### src/rtl/reg_file_mp.sv
// Multi-port register file with byte-enabled writes, write-first bypass,
// registered reads and a per-register busy scoreboard for hazard detection.
module reg_file_mp #(
    parameter int DATA_WIDTH = 32,
    parameter int ADDR_WIDTH = 5,
    parameter int NUM_READ   = 2,
    parameter bit ZERO_REG   = 1'b1
) (
    input  logic                           clk,
    input  logic                           reset,
    input  logic                           writeEnable,
    input  logic [ADDR_WIDTH-1:0]          writeAddress,
    input  logic [DATA_WIDTH-1:0]          writeData,
    input  logic [DATA_WIDTH/8-1:0]        writeByteEnable,
    input  logic                           issueValid,
    input  logic [ADDR_WIDTH-1:0]          issueAddress,
    input  logic [NUM_READ*ADDR_WIDTH-1:0] readAddress,
    output logic [NUM_READ*DATA_WIDTH-1:0] readData,
    output logic [NUM_READ-1:0]            readBusy,
    output logic [2**ADDR_WIDTH-1:0]       busyVector
);

    localparam int DEPTH  = 2**ADDR_WIDTH;
    localparam int NBYTES = DATA_WIDTH/8;

    logic [DATA_WIDTH-1:0]          mem_q [DEPTH];
    logic [DEPTH-1:0]               busy_q;
    logic [DEPTH-1:0]               busy_d;
    logic [DATA_WIDTH-1:0]          wr_merged_d;
    logic                           wr_commit_s;
    logic [NUM_READ*DATA_WIDTH-1:0] rd_data_q;
    logic [NUM_READ*DATA_WIDTH-1:0] rd_data_d;
    logic [NUM_READ-1:0]            rd_busy_q;
    logic [NUM_READ-1:0]            rd_busy_d;

    // Stored word merged with the enabled bytes of the incoming write.
    always_comb begin
        wr_merged_d = mem_q[writeAddress];
        for (int b = 0; b < NBYTES; b++) begin
            if (writeByteEnable[b]) begin
                wr_merged_d[8*b +: 8] = writeData[8*b +: 8];
            end else begin
                wr_merged_d[8*b +: 8] = mem_q[writeAddress][8*b +: 8];
            end
        end
        wr_commit_s = writeEnable &&
                      !(ZERO_REG && (writeAddress == {ADDR_WIDTH{1'b0}}));
    end

    // Scoreboard update: a new issue to the same register wins over the clearing write.
    always_comb begin
        busy_d = busy_q;
        for (int i = 0; i < DEPTH; i++) begin
            busy_d[i] = (ZERO_REG && (i == 0)) ? 1'b0 :
                        (issueValid  && (issueAddress == ADDR_WIDTH'(i)))  ? 1'b1 :
                        (writeEnable && (writeAddress == ADDR_WIDTH'(i)))  ? 1'b0 :
                        busy_q[i];
        end
    end

    // Read ports see the post-write data and post-update busy bit of their address.
    always_comb begin
        rd_data_d = {(NUM_READ*DATA_WIDTH){1'b0}};
        rd_busy_d = {NUM_READ{1'b0}};
        for (int p = 0; p < NUM_READ; p++) begin
            rd_data_d[p*DATA_WIDTH +: DATA_WIDTH] =
                (ZERO_REG && (readAddress[p*ADDR_WIDTH +: ADDR_WIDTH] == {ADDR_WIDTH{1'b0}}))
                    ? {DATA_WIDTH{1'b0}} :
                (wr_commit_s && (writeAddress == readAddress[p*ADDR_WIDTH +: ADDR_WIDTH]))
                    ? wr_merged_d :
                mem_q[readAddress[p*ADDR_WIDTH +: ADDR_WIDTH]];
            rd_busy_d[p] = busy_d[readAddress[p*ADDR_WIDTH +: ADDR_WIDTH]];
        end
    end

    // State registers; reset clears storage and discards all pending producers.
    always_ff @(posedge clk) begin
        if (reset) begin
            for (int i = 0; i < DEPTH; i++) begin
                mem_q[i] <= {DATA_WIDTH{1'b0}};
            end
            busy_q    <= {DEPTH{1'b0}};
            rd_data_q <= {(NUM_READ*DATA_WIDTH){1'b0}};
            rd_busy_q <= {NUM_READ{1'b0}};
        end else begin
            if (wr_commit_s) begin
                mem_q[writeAddress] <= wr_merged_d;
            end
            busy_q    <= busy_d;
            rd_data_q <= rd_data_d;
            rd_busy_q <= rd_busy_d;
        end
    end

    assign readData   = rd_data_q;
    assign readBusy   = rd_busy_q;
    assign busyVector = busy_q;

endmodule

### config.mk
export PLATFORM = asap7
export DESIGN_NAME = reg_file_mp
export DESIGN_NICKNAME = d
export VERILOG_FILES = /design/src/rtl/reg_file_mp.sv
export SDC_FILE = /design/constraint.sdc
export NUM_CORES = 2
export LEC_CHECK = 0
export ABC_AREA = 1
export BUFFER_PORTS_ARGS = -buffer_cell BUFx2_ASAP7_75t_R
export CORE_MARGIN = 1
export CORE_UTILIZATION = 30
export CORNER = BC
export CTS_CLUSTER_DIAMETER = 10
export DETAILED_ROUTE_END_ITERATION = 8
export HOLD_SLACK_MARGIN = 6.0
export PLACE_DENSITY = 0.59
export SYNTH_ARGS = -nofsm -noshare
export SYNTH_HDL_FRONTEND = slang
export SYNTH_SLANG_ARGS = --single-unit
### constraint.sdc
# times in ps, capacitances in fF
create_clock -name clk -period 291 [get_ports clk]
set_clock_uncertainty 20 [all_clocks]
set_input_delay 14.55 -clock clk [delete_from_list [all_inputs] [get_ports clk]]
set_output_delay 14.55 -clock clk [all_outputs]
set_load 5 [all_outputs]
### asap7_excerpts/config.mk
# Some lines of asap7/config.mk
# A value set with ?= is a default, which the design's own settings replace.
export DONT_USE_CELLS          = *x1p*_ASAP7* *xp*_ASAP7*
export DONT_USE_CELLS          += SDF* ICG*
export PLACE_DENSITY ?= 0.60
export MIN_ROUTING_LAYER       ?= M2
export MIN_CLK_ROUTING_LAYER   ?= M4
export MAX_ROUTING_LAYER       ?= M7
### asap7_excerpts/tech.lef
# Some lines of asap7/lef/asap7_tech_1x_201209.lef
LAYER M2
  TYPE ROUTING ;
  DIRECTION HORIZONTAL ;
  WIDTH 0.018 ;
  PITCH 0.045 0.036 ;
END M2
LAYER M3
  TYPE ROUTING ;
  DIRECTION VERTICAL ;
  PITCH 0.036 ;
  WIDTH 0.018 ;
END M3
LAYER M4
  TYPE ROUTING ;
  DIRECTION HORIZONTAL ;
  PITCH 0.048 ;
  WIDTH 0.024 ;
END M4
LAYER M5
  TYPE ROUTING ;
  DIRECTION VERTICAL ;
  PITCH 0.048 ;
  WIDTH 0.024 ;
END M5
LAYER M6
  TYPE ROUTING ;
  DIRECTION HORIZONTAL ;
  PITCH 0.064 ;
  WIDTH 0.032 ;
END M6
LAYER M7
  TYPE ROUTING ;
  DIRECTION VERTICAL ;
  PITCH 0.064 ;
  WIDTH 0.032 ;
  TYPE ROUTING ;
  DIRECTION VERTICAL ;
END M7
# Some lines of asap7/lef/asap7sc7p5t_28_R_1x_220121a.lef
SITE asap7sc7p5t
  CLASS CORE ;
  SIZE 0.054 BY 0.270 ;
END asap7sc7p5t
### asap7_excerpts/setRC.tcl
# Some lines of asap7/setRC.tcl
# Resistance in kohm and capacitance in fF, per um of wire. Final timing uses extracted values instead.
set_layer_rc -layer M2 -resistance 4.62311E-02 -capacitance 1.84542E-01
set_layer_rc -layer M3 -resistance 3.63251E-02 -capacitance 1.53955E-01
set_layer_rc -layer M4 -resistance 2.03083E-02 -capacitance 1.89434E-01
set_layer_rc -layer M5 -resistance 1.93005E-02 -capacitance 1.71593E-01
set_layer_rc -layer M6 -resistance 1.18619E-02 -capacitance 1.76146E-01
set_layer_rc -layer M7 -resistance 1.25311E-02 -capacitance 1.47030E-01
set_wire_rc -signal -resistance 3.23151E-02 -capacitance 1.73323E-01
set_wire_rc -clock -resistance 5.13971E-02 -capacitance 1.44549E-01
### asap7_excerpts/cells.lib
/* An excerpt, not the whole library; the values are those that the flow read. Cells: for some kinds
   of gate, the type with the most instances after synthesis. Some cells of the worst setup path
   after layout are included. Delay tables are given for some arcs of that path, cut to the rows and
   columns near its slews and loads. Where several tables fit an arc's edges, the slowest sets its
   delay; tables that set no delay on this path are left out. All files have the units and
   conditions of the first. Other cells, attributes and tables are omitted. */
/* asap7/lib/NLDM/asap7sc7p5t_AO_RVT_FF_nldm_211120.lib.gz */
library (asap7sc7p5t_AO_RVT_FF_nldm_211120) {
  delay_model : table_lookup;
  capacitive_load_unit (1,ff);
  leakage_power_unit : "1pW";
  time_unit : "1ps";
  voltage_unit : "1V";
  nom_temperature : 0;
  nom_voltage : 0.77;
  operating_conditions (PVT_0P77V_0C) {
    process : 1;
    temperature : 0;
    voltage : 0.77;
  }
  lu_table_template (delay_template_7x7_x1) {
    variable_1 : input_net_transition;
    variable_2 : total_output_net_capacitance;
  }
  cell (AO21x1_ASAP7_75t_R) {
    area : 0.08748;
    leakage_power () {
      value : 82.0151;
    }
    pin (Y) {
      direction : output;
      function : "(A1 * A2) + (B)";
    }
    pin (A1) {
      direction : input;
      capacitance : 0.620008;
    }
    pin (A2) {
      direction : input;
      capacitance : 0.634173;
    }
    pin (B) {
      direction : input;
      capacitance : 0.634463;
    }
  }
  cell (AO221x1_ASAP7_75t_R) {
    area : 0.1458;
    pin (Y) {
      direction : output;
      function : "(A1 * A2) + (B1 * B2) + (C)";
      timing () {
        related_pin : "C";
        timing_sense : positive_unate;
        timing_type : combinational;
        when : "(A1 * !A2 * B1 * !B2)";
        cell_fall (delay_template_7x7_x1) {
          index_1 ("10, 20");
          index_2 ("0.72, 1.44, 2.88");
          values ( \
            "22.1031, 24.6781, 28.9409", \
            "24.3661, 26.9338, 31.2034" \
          );
        }
      }
    }
    pin (A1) {
      direction : input;
      capacitance : 0.524398;
    }
    pin (A2) {
      direction : input;
      capacitance : 0.490212;
    }
    pin (B1) {
      direction : input;
      capacitance : 0.570435;
    }
    pin (B2) {
      direction : input;
      capacitance : 0.537586;
    }
    pin (C) {
      direction : input;
      capacitance : 0.534412;
    }
  }
  cell (AO22x1_ASAP7_75t_R) {
    area : 0.13122;
    pin (Y) {
      direction : output;
      function : "(A1 * A2) + (B1 * B2)";
      timing () {
        related_pin : "A2";
        timing_sense : positive_unate;
        timing_type : combinational;
        when : "(A1 * !B1 * B2)";
        cell_fall (delay_template_7x7_x1) {
          index_1 ("80, 160, 320");
          index_2 ("0.72, 1.44");
          values ( \
            "29.7038, 32.2627", \
            "37.4177, 40.1769", \
            "48.7248, 51.8649" \
          );
        }
      }
    }
    pin (A1) {
      direction : input;
      capacitance : 0.415121;
    }
    pin (A2) {
      direction : input;
      capacitance : 0.451093;
    }
    pin (B1) {
      direction : input;
      capacitance : 0.439486;
    }
    pin (B2) {
      direction : input;
      capacitance : 0.466129;
    }
  }
}
/* asap7/lib/NLDM/asap7sc7p5t_INVBUF_RVT_FF_nldm_220122.lib.gz */
library (asap7sc7p5t_INVBUF_RVT_FF_nldm_211120) {
  lu_table_template (delay_template_7x7_x1) {
    variable_1 : input_net_transition;
    variable_2 : total_output_net_capacitance;
  }
  cell (BUFx2_ASAP7_75t_R) {
    area : 0.0729;
    pin (Y) {
      direction : output;
      function : "A";
      timing () {
        related_pin : "A";
        timing_sense : positive_unate;
        timing_type : combinational;
        cell_fall (delay_template_7x7_x1) {
          index_1 ("5, 10, 20");
          index_2 ("1.44, 2.88, 5.76");
          values ( \
            "13.3951, 15.6055, 19.421", \
            "15.033, 17.2451, 21.0313", \
            "18.1586, 20.3794, 24.1683" \
          );
        }
      }
    }
    pin (A) {
      direction : input;
      capacitance : 0.577042;
    }
  }
  cell (INVx1_ASAP7_75t_R) {
    area : 0.04374;
    leakage_power () {
      value : 32.6162;
    }
    pin (Y) {
      direction : output;
      function : "!A";
    }
    pin (A) {
      direction : input;
      capacitance : 0.683716;
    }
  }
}
/* asap7/lib/NLDM/asap7sc7p5t_OA_RVT_FF_nldm_211120.lib.gz */
library (asap7sc7p5t_OA_RVT_FF_nldm_211120) {
  cell (OAI21x1_ASAP7_75t_R) {
    area : 0.11664;
    leakage_power () {
      value : 91.5746;
    }
    pin (Y) {
      direction : output;
      function : "(!A1 * !A2) + (!B)";
    }
    pin (A1) {
      direction : input;
      capacitance : 1.23921;
    }
    pin (A2) {
      direction : input;
      capacitance : 1.07892;
    }
    pin (B) {
      direction : input;
      capacitance : 1.37889;
    }
  }
}
/* asap7/lib/NLDM/asap7sc7p5t_SIMPLE_RVT_FF_nldm_211120.lib.gz */
library (asap7sc7p5t_SIMPLE_RVT_FF_nldm_250407) {
  lu_table_template (delay_template_7x7) {
    variable_1 : input_net_transition;
    variable_2 : total_output_net_capacitance;
  }
  cell (NAND2x1_ASAP7_75t_R) {
    area : 0.08748;
    pin (Y) {
      direction : output;
      function : "(!A) + (!B)";
      timing () {
        related_pin : "A";
        timing_sense : negative_unate;
        timing_type : combinational;
        cell_fall (delay_template_7x7) {
          index_1 ("5, 10");
          index_2 ("1.44, 2.88");
          values ( \
            "7.16922, 10.1039", \
            "8.19198, 11.166" \
          );
        }
      }
    }
    pin (A) {
      direction : input;
      capacitance : 1.07898;
    }
    pin (B) {
      direction : input;
      capacitance : 1.08055;
    }
  }
  cell (NOR2x2_ASAP7_75t_R) {
    area : 0.1458;
    pin (Y) {
      direction : output;
      function : "(!A * !B)";
      timing () {
        related_pin : "A";
        timing_sense : negative_unate;
        timing_type : combinational;
        cell_fall (delay_template_7x7) {
          index_1 ("40, 80");
          index_2 ("2.88, 5.76, 11.52, 23.04");
          values ( \
            "16.8085, 21.8272, 29.9906, 43.7167", \
            "21.8517, 28.4557, 39.1611, 55.9979" \
          );
        }
      }
    }
    pin (A) {
      direction : input;
      capacitance : 2.10831;
    }
    pin (B) {
      direction : input;
      capacitance : 2.22658;
    }
  }
}
/* asap7/lib/NLDM/asap7sc7p5t_SEQ_RVT_FF_nldm_220123.lib */
library (asap7sc7p5t_SEQ_RVT_FF_nldm_220123) {
  cell (DFFHQNx1_ASAP7_75t_R) {
    area : 0.2916;
    leakage_power () {
      value : 150.698;
    }
    pin (QN) {
      direction : output;
      function : "IQN";
    }
    pin (CLK) {
      direction : input;
      capacitance : 0.52201;
    }
    pin (D) {
      direction : input;
      capacitance : 0.62135;
    }
    ff (IQN,IQNN) {
      clocked_on : "CLK";
      next_state : "!D";
    }
  }
}
# == Word-level counts from Yosys, hierarchy flattened ==
# Memories as Yosys holds them, arrays and structs flattened. A register that Yosys moved wholly into a read port is not among the register bits.
# Index checks and enable logic that the tools add are counted.
# op_classes
magnitude_cmp,2
eq_ne,62
n_mux,78
n_reduce_logical,70
# op_table
cell,n
"equality test 5 bit, second input constant",32
"equality test 5 x 4 -> 1 bit, second input constant",16
2-to-1 mux 1 bit,70
logical AND 1 bit,63
"equality test 5 x 3 -> 1 bit, second input constant",8
2-to-1 mux 32 bit,1
2-to-1 mux 8 bit,4
OR reduction 32 bit,1
"equality test 5 x 2 -> 1 bit, second input constant",4
logical NOT 5 bit,3
"less-than comparator 5 x 6 -> 1 bit, second input constant",2
binary-select mux 1 bit (select 5 bit),2
"equality test 5 x 1 -> 1 bit, second input constant",2
2-to-1 mux 5 bit,1
OR reduction 2 bit,2
logical NOT 1 bit,1
# word_totals
register_bits,34
ramBits,1024
in_bits,60
out_inout_bits,98
memories,1
# mem_list
memory,words,width,read_ports,rd_ports_with_merged_regs,wr,line_no,text
mem_q,32,32,3,2,32,26,logic [DATA_WIDTH-1:0] mem_q [DEPTH];

# == Depth between registers and ports, before layout ==
# depth
word_depth,8
ltp_mapped,14
depth_no_buf,12

# == Least setup slack after synthesis ==
# Ideal clock, no wire load.
# synth_timing
path_type,input -> register
from,input port writeAddress[4]
to,memory mem_q[9][24]
setup_time_ps,11.9
arrival_time_ps,222.8
path_slack_ps,36.3
cell_stages,10
path_buffers,4
path_cell_list,BUFx3 -> INVx3 -> BUFx3 -> AND3x1 -> BUFx3 -> AND3x2 -> NOR2x2 -> INVx2 -> BUFx3 -> OAI22x1
# synth_rtl
element,line_no,text
start: declaration,12,"input logic [ADDR_WIDTH-1:0] writeAddress,"
end: declaration,26,

# == The excerpt's cells in the synthesized netlist ==
# synth_cell_usage
cell,n,area_um2
DFFHQNx1,1089,317.552
INVx1,1089,47.633
OAI21x1,988,115.240
AO21x1,933,81.619
NAND2x1,726,63.510
BUFx2,604,44.032
AO22x1,397,52.094
AO221x1,199,29.014
NOR2x2,11,1.604
other types (34),2487,297.111
all cells,8523,1049.410

# == Cell delays on the worst setup path of the routed design ==
# Extracted parasitics: loads include the wires, and delays are computed at the effective capacitance, not at the whole load.
# layout_launch
path_type,input -> register
input_arrival_ps,14.6
# layout_arcs
cell,pins,edge_in_out,input_wire_delay_ps,input_transition_ps,fanout,output_load_fF,cell_delay_ps
BUFx2,A->Y,rise->rise,0.1,0.2,1,1.14,10.8
BUFx2,A->Y,rise->rise,0.2,6.7,7,14.75,27.1
NOR2x2,A->Y,rise->fall,7.2,55.6,5,6.96,26.0
BUFx6f,A->Y,fall->fall,0.9,32.2,49,50.96,22.8
AO22x1,A2->Y,fall->fall,50.1,160.2,1,0.74,37.5
AO221x1,C->Y,fall->fall,0.1,11.0,1,1.33,24.5
AOI21x1,A2->Y,fall->rise,0.1,13.4,1,0.86,9.8
BUFx2,A->Y,rise->rise,0.1,17.7,1,1.21,16.1
NAND2x1,A->Y,rise->fall,0.1,7.1,2,1.86,8.4
BUFx2,A->Y,fall->fall,0.1,14.4,1,0.93,15.6
BUFx3,A->Y,fall->fall,0.1,5.9,2,2.01,13.0
BUFx2,A->Y,fall->fall,0.1,6.9,1,1.32,13.8
AOI21x1,A2->Y,fall->rise,0.2,6.8,1,0.63,7.7
BUFx2,A->Y,rise->rise,0.0,16.0,1,1.16,15.5
NOR2x1,B->Y,rise->fall,0.1,6.9,1,0.72,6.3
BUFx2,A->Y,fall->fall,0.1,10.4,1,0.68,14.0
# layout_capture
arrival_time_ps,343.1
t_required_ps,345.4
path_slack_ps,2.3

==> results.md <==
Outcome:
- The flow ran to the end, and the final reports show no timing, DRC or antenna violations.

Die:
- The die is 61.1 um tall.
- In this run the count of I/O pins placed on the die edge is 158.
- The floorplan step defined a core boundary enclosing 3480 um^2.
- The placement row count is 218.
- The die extent in x is 61.1 um.
- The area of the die is 3740 um^2.
- The initial utilization of the core area, before any placement, comes to 0.302.

Synth:
- DFFHQNx1_ASAP7_75t_R takes more of the synthesized area than any other cell.
- After synthesis, the mean cell area works out to 0.123 um^2.
- Counting flops and latches in the post-synthesis netlist gives 1089.
- The most used flip-flop cell after synthesis is DFFHQNx1_ASAP7_75t_R.
- Counting distinct cell types in the post-synthesis netlist gives 43.
- By count the netlist is led by DFFHQNx1_ASAP7_75t_R (1089), INVx1_ASAP7_75t_R (1089), OAI21x1_ASAP7_75t_R (988).
- The post-synth net total is 8583.
- After synthesis, the cell types taking the most area are DFFHQNx1_ASAP7_75t_R (30%), OAI21x1_ASAP7_75t_R (11%), AO21x1_ASAP7_75t_R (7.8%).
- Counting every instance in the synthesized netlist gives 8523.
- The share of synthesized area in the top cell type comes to 0.303.
- Summing every instance area after synthesis gives 1050 um^2.
- For this run, the number of Yosys warnings is 1.
- The proportion of synthesized chip area in sequential cells is 0.303.
- The proportion of register bits with asynchronous set or reset after synthesis is 0.

Detailed routing:
- The final route contains 98.5k vias.
- In this run, the number of DRC markers left after iteration 0 of detailed routing was 2169.
- For this block, wires on M2 add up to 13900 um.
- The final routed DRC violation total is 0.
- For this run, the detailed router's first-pass iteration total came to 5.
- After detailed routing, the M3 layer carries 21700 um of wire.
- The topmost layer with routed signal wires is M7.
- The number of vias per cell is 9.86.
- Dividing the detail-routed wire length by the instance count gives 4.75 um.
- The residual antenna-violating net count after detailed routing is 0.
- Detailed routing placed a total of 8620 um of wire on M4.
- For this block, the routed nets add up to 47500 um of wire.

STA:
- Setup repair after global routing left no endpoint under its margin.
- The number of hold-slack violations in the final timing report is 0.
- Adding up every negative setup slack in the final design gives 0 ps.
- The count of final setup violators is 0.
- The share of the clock period used by the worst path after layout is 0.992.
- The achievable clock frequency is 3460 MHz.
- The final setup slack of the worst path is 2.35 ps.
- The tightest hold margin is 16.2 ps.
- Subtracting the final worst setup slack from the clock period gives 289 ps.
- For the pin with the worst max-slew slack, the measured transition is 257 ps.
- The relative slew slack is 0.196.
- The number of pins exceeding their max-slew limit in the final report is 0.

Setup path:
- STA classifies the critical path startpoint as a primary input.
- The launch point of the worst path is writeAddress[0].
- The nature of the critical path endpoint is a register.
- The start-to-end type of the worst setup path is primary input to register.
- Walking the worst path, the cells encountered are BUFx2, BUFx2, NOR2x2, BUFx6f, AO22x1, AO221x1, AOI21x1, BUFx2, NAND2x1, BUFx2, BUFx3, BUFx2, AOI21x1, BUFx2, NOR2x1, BUFx2.
- The cell type of the slowest stage on the worst timing path is AO22x1_ASAP7_75t_R.
- The total buffers and inverters traversed by the critical path is 9.
- The required arrival time at the worst endpoint is 345 ps.
- The start of the worst register-to-register path is mem_q[13][15]$_SDFFCE_PN0P_.
- The register-to-register setup slack is 29 ps.
- By instance count, the cell type seen most on the critical path is BUFx2_ASAP7_75t_R.
- In this design, the largest share of critical-path delay is due to buffers and inverters.
- For the worst setup path, the data arrival time is 343 ps.
- Along the worst path, the maximum fanout reaches 49.
- For this run, the slowest stage of the critical path takes 38 ps.

Clock tree:
- CTS placed an instance of BUFx16f_ASAP7_75t_R at the clock tree root.
- The clock buffer count from CTS is 70.
- The clock drives 1089 sinks.
- The clock input transition at the sequential cells of the worst setup and hold paths is 15 ps.
- The clock passes through at most 3 buffers.
- The TritonCTS clock tree is built.
- The clock latency on the worst-skew pair is 88 ps.
- The H-tree generated during clock tree synthesis spans 3 levels.

Layout:
- With fillers left out, the area of the finished cells amounts to 1200 um^2.
- The share of cells above drive strength 1 is 0.259.
- Across the whole layout, storage elements account for 318 um^2.
- The area growth from synthesis to layout is 14.1%.
- The final cell utilization of the core is 0.344.
- The multi-input combinational cells in the finished layout cover a total of 618 um^2.
- The final non-filler cell total is 9992.
- For this run, the post-layout net count is 9343.
- The count of filler cells inserted in the layout is 15.6k.
- 0 antenna diodes ended up in the layout.

Power:
- The reported leakage power is 741 nW.
- The worst voltage drop across the vdd grid is 0.00730 V.
- The total power after layout is 15.1 mW.
- In this run the power density over the cells is 12600 nW/um^2.

Worst hold path:
- The worst min-delay path startpoint is mem_q[7][2]$_SDFFCE_PN0P_.
- The path category of the worst min-delay check is register to register.

Global routing:
- The maximum number of pins on one net before global-route repair is 54.
- The total congestion overflow after global routing is 0.
- The first global-routing pass estimated 62600 um of wire.
- The number of global-route vias before repair came to 80.9k.
- The all-layer global routing usage is 0.145.

Place:
- The total placed cells including tap cells is 9456.
- The HPWL after detailed placement is 33100 um.
- The worst setup timing slack at the placement stage is -16.2 ps.
- In this run the cell area measured after placement is 1130 um^2.
- The number of input and output port buffers inserted is 156.
- The final estimated routing congestion in global placement is 0.659.

Job:
- The number of max-cap violations is 0.
[layer usage]
layer / track usage / vias to the layer above
M5: 0.0565 / 110
M4: 0.0733 / 1884
M3: 0.285 / 11400
M7: 0.00221 / -
M2: 0.296 / 53800
M6: 0.00119 / 28
M1: - / 31300
[timing repair]
item | CTS | global route
hold endpoints to repair | 1089 | 0
setup buffers | 0 | 0
resized for setup | 0 | 0
hold buffers | 411 | 0
[report_power, final]
part / switching, mW / leakage, nW / internal, mW
clock: 2.52 / 40.8 / 3.82
sequential: 0.0382 / 179 / 5.72
combinational: 1.90 / 521 / 1.07
total: 4.45 / 741 / 10.6
[cell type report]
| cell class | count | area share |
|---|---|---|
| tap | 656 | 0.0160 |
| multi-input combinational | 5482 | 0.516 |
| sequential | 1089 | 0.265 |
| clock buffer | 93 | 0.0299 |
| inverter | 1146 | 0.0429 |
| tie | 1 | 0.0000365 |
| timing repair buffer | 1493 | 0.124 |
| clock inverter | 32 | 0.00575 |
[state kept, by name, summed over array words and instances, names as in the netlist]
register    cells
readBusy        2
readData       64
busyVector     31
mem_q         992
[logic make-up after synthesis]
family	share of synthesized area
buffers and inverters	0.109
DFF	0.303
and+or+nand+nor	0.115
xor gates and xnor gates	0.00138
other	0.0000417
AOI/OAI and AO/OA	0.472
[placed cells by master, fill, tap and decap left out, types with 7 or more instances in the layout]
master                Yosys  routed
OAI21x1_ASAP7_75t_R     988     988
AND2x4_ASAP7_75t_R       10      10
DFFHQNx1_ASAP7_75t_R   1089    1089
BUFx6f_ASAP7_75t_R       18     410
XOR2x2_ASAP7_75t_R        7       7
INVx3_ASAP7_75t_R         5      16
OR2x2_ASAP7_75t_R        15      15
OAI22x1_ASAP7_75t_R     501     501
AO21x1_ASAP7_75t_R      933     933
AND2x2_ASAP7_75t_R       94      94
AO22x1_ASAP7_75t_R      397     397
NOR2x1_ASAP7_75t_R      342     336
NOR2x2_ASAP7_75t_R       11      17
OR4x1_ASAP7_75t_R        11       9
NAND2x2_ASAP7_75t_R       2       9
OA21x2_ASAP7_75t_R      553     553
AOI211x1_ASAP7_75t_R     62      62
AOI21x1_ASAP7_75t_R     261     261
AND3x1_ASAP7_75t_R       38      38
INVx1_ASAP7_75t_R      1089    1070
AOI221x1_ASAP7_75t_R    151     151
NOR3x1_ASAP7_75t_R       12      12
INVx2_ASAP7_75t_R        52      64
BUFx3_ASAP7_75t_R       159     515
BUFx24_ASAP7_75t_R        0      84
NAND3x1_ASAP7_75t_R      42      42
BUFx2_ASAP7_75t_R       604     567
INVx8_ASAP7_75t_R         0      10
AOI22x1_ASAP7_75t_R      80      80
NAND2x1_ASAP7_75t_R     726     719
AO32x1_ASAP7_75t_R       16      16
AO221x1_ASAP7_75t_R     199     199
OA22x2_ASAP7_75t_R       10      10
[worst paths after layout]
path	to	cells after the start
setup / recovery	readData[33]$_SDFF_PP0_	16
hold / removal	mem_q[7][2]$_SDFFCE_PN0P_	1
setup reg to reg	readData[47]$_SDFF_PP0_	14
hold reg to reg	mem_q[7][2]$_SDFFCE_PN0P_	1
Power figures use the tool's default switching activity.
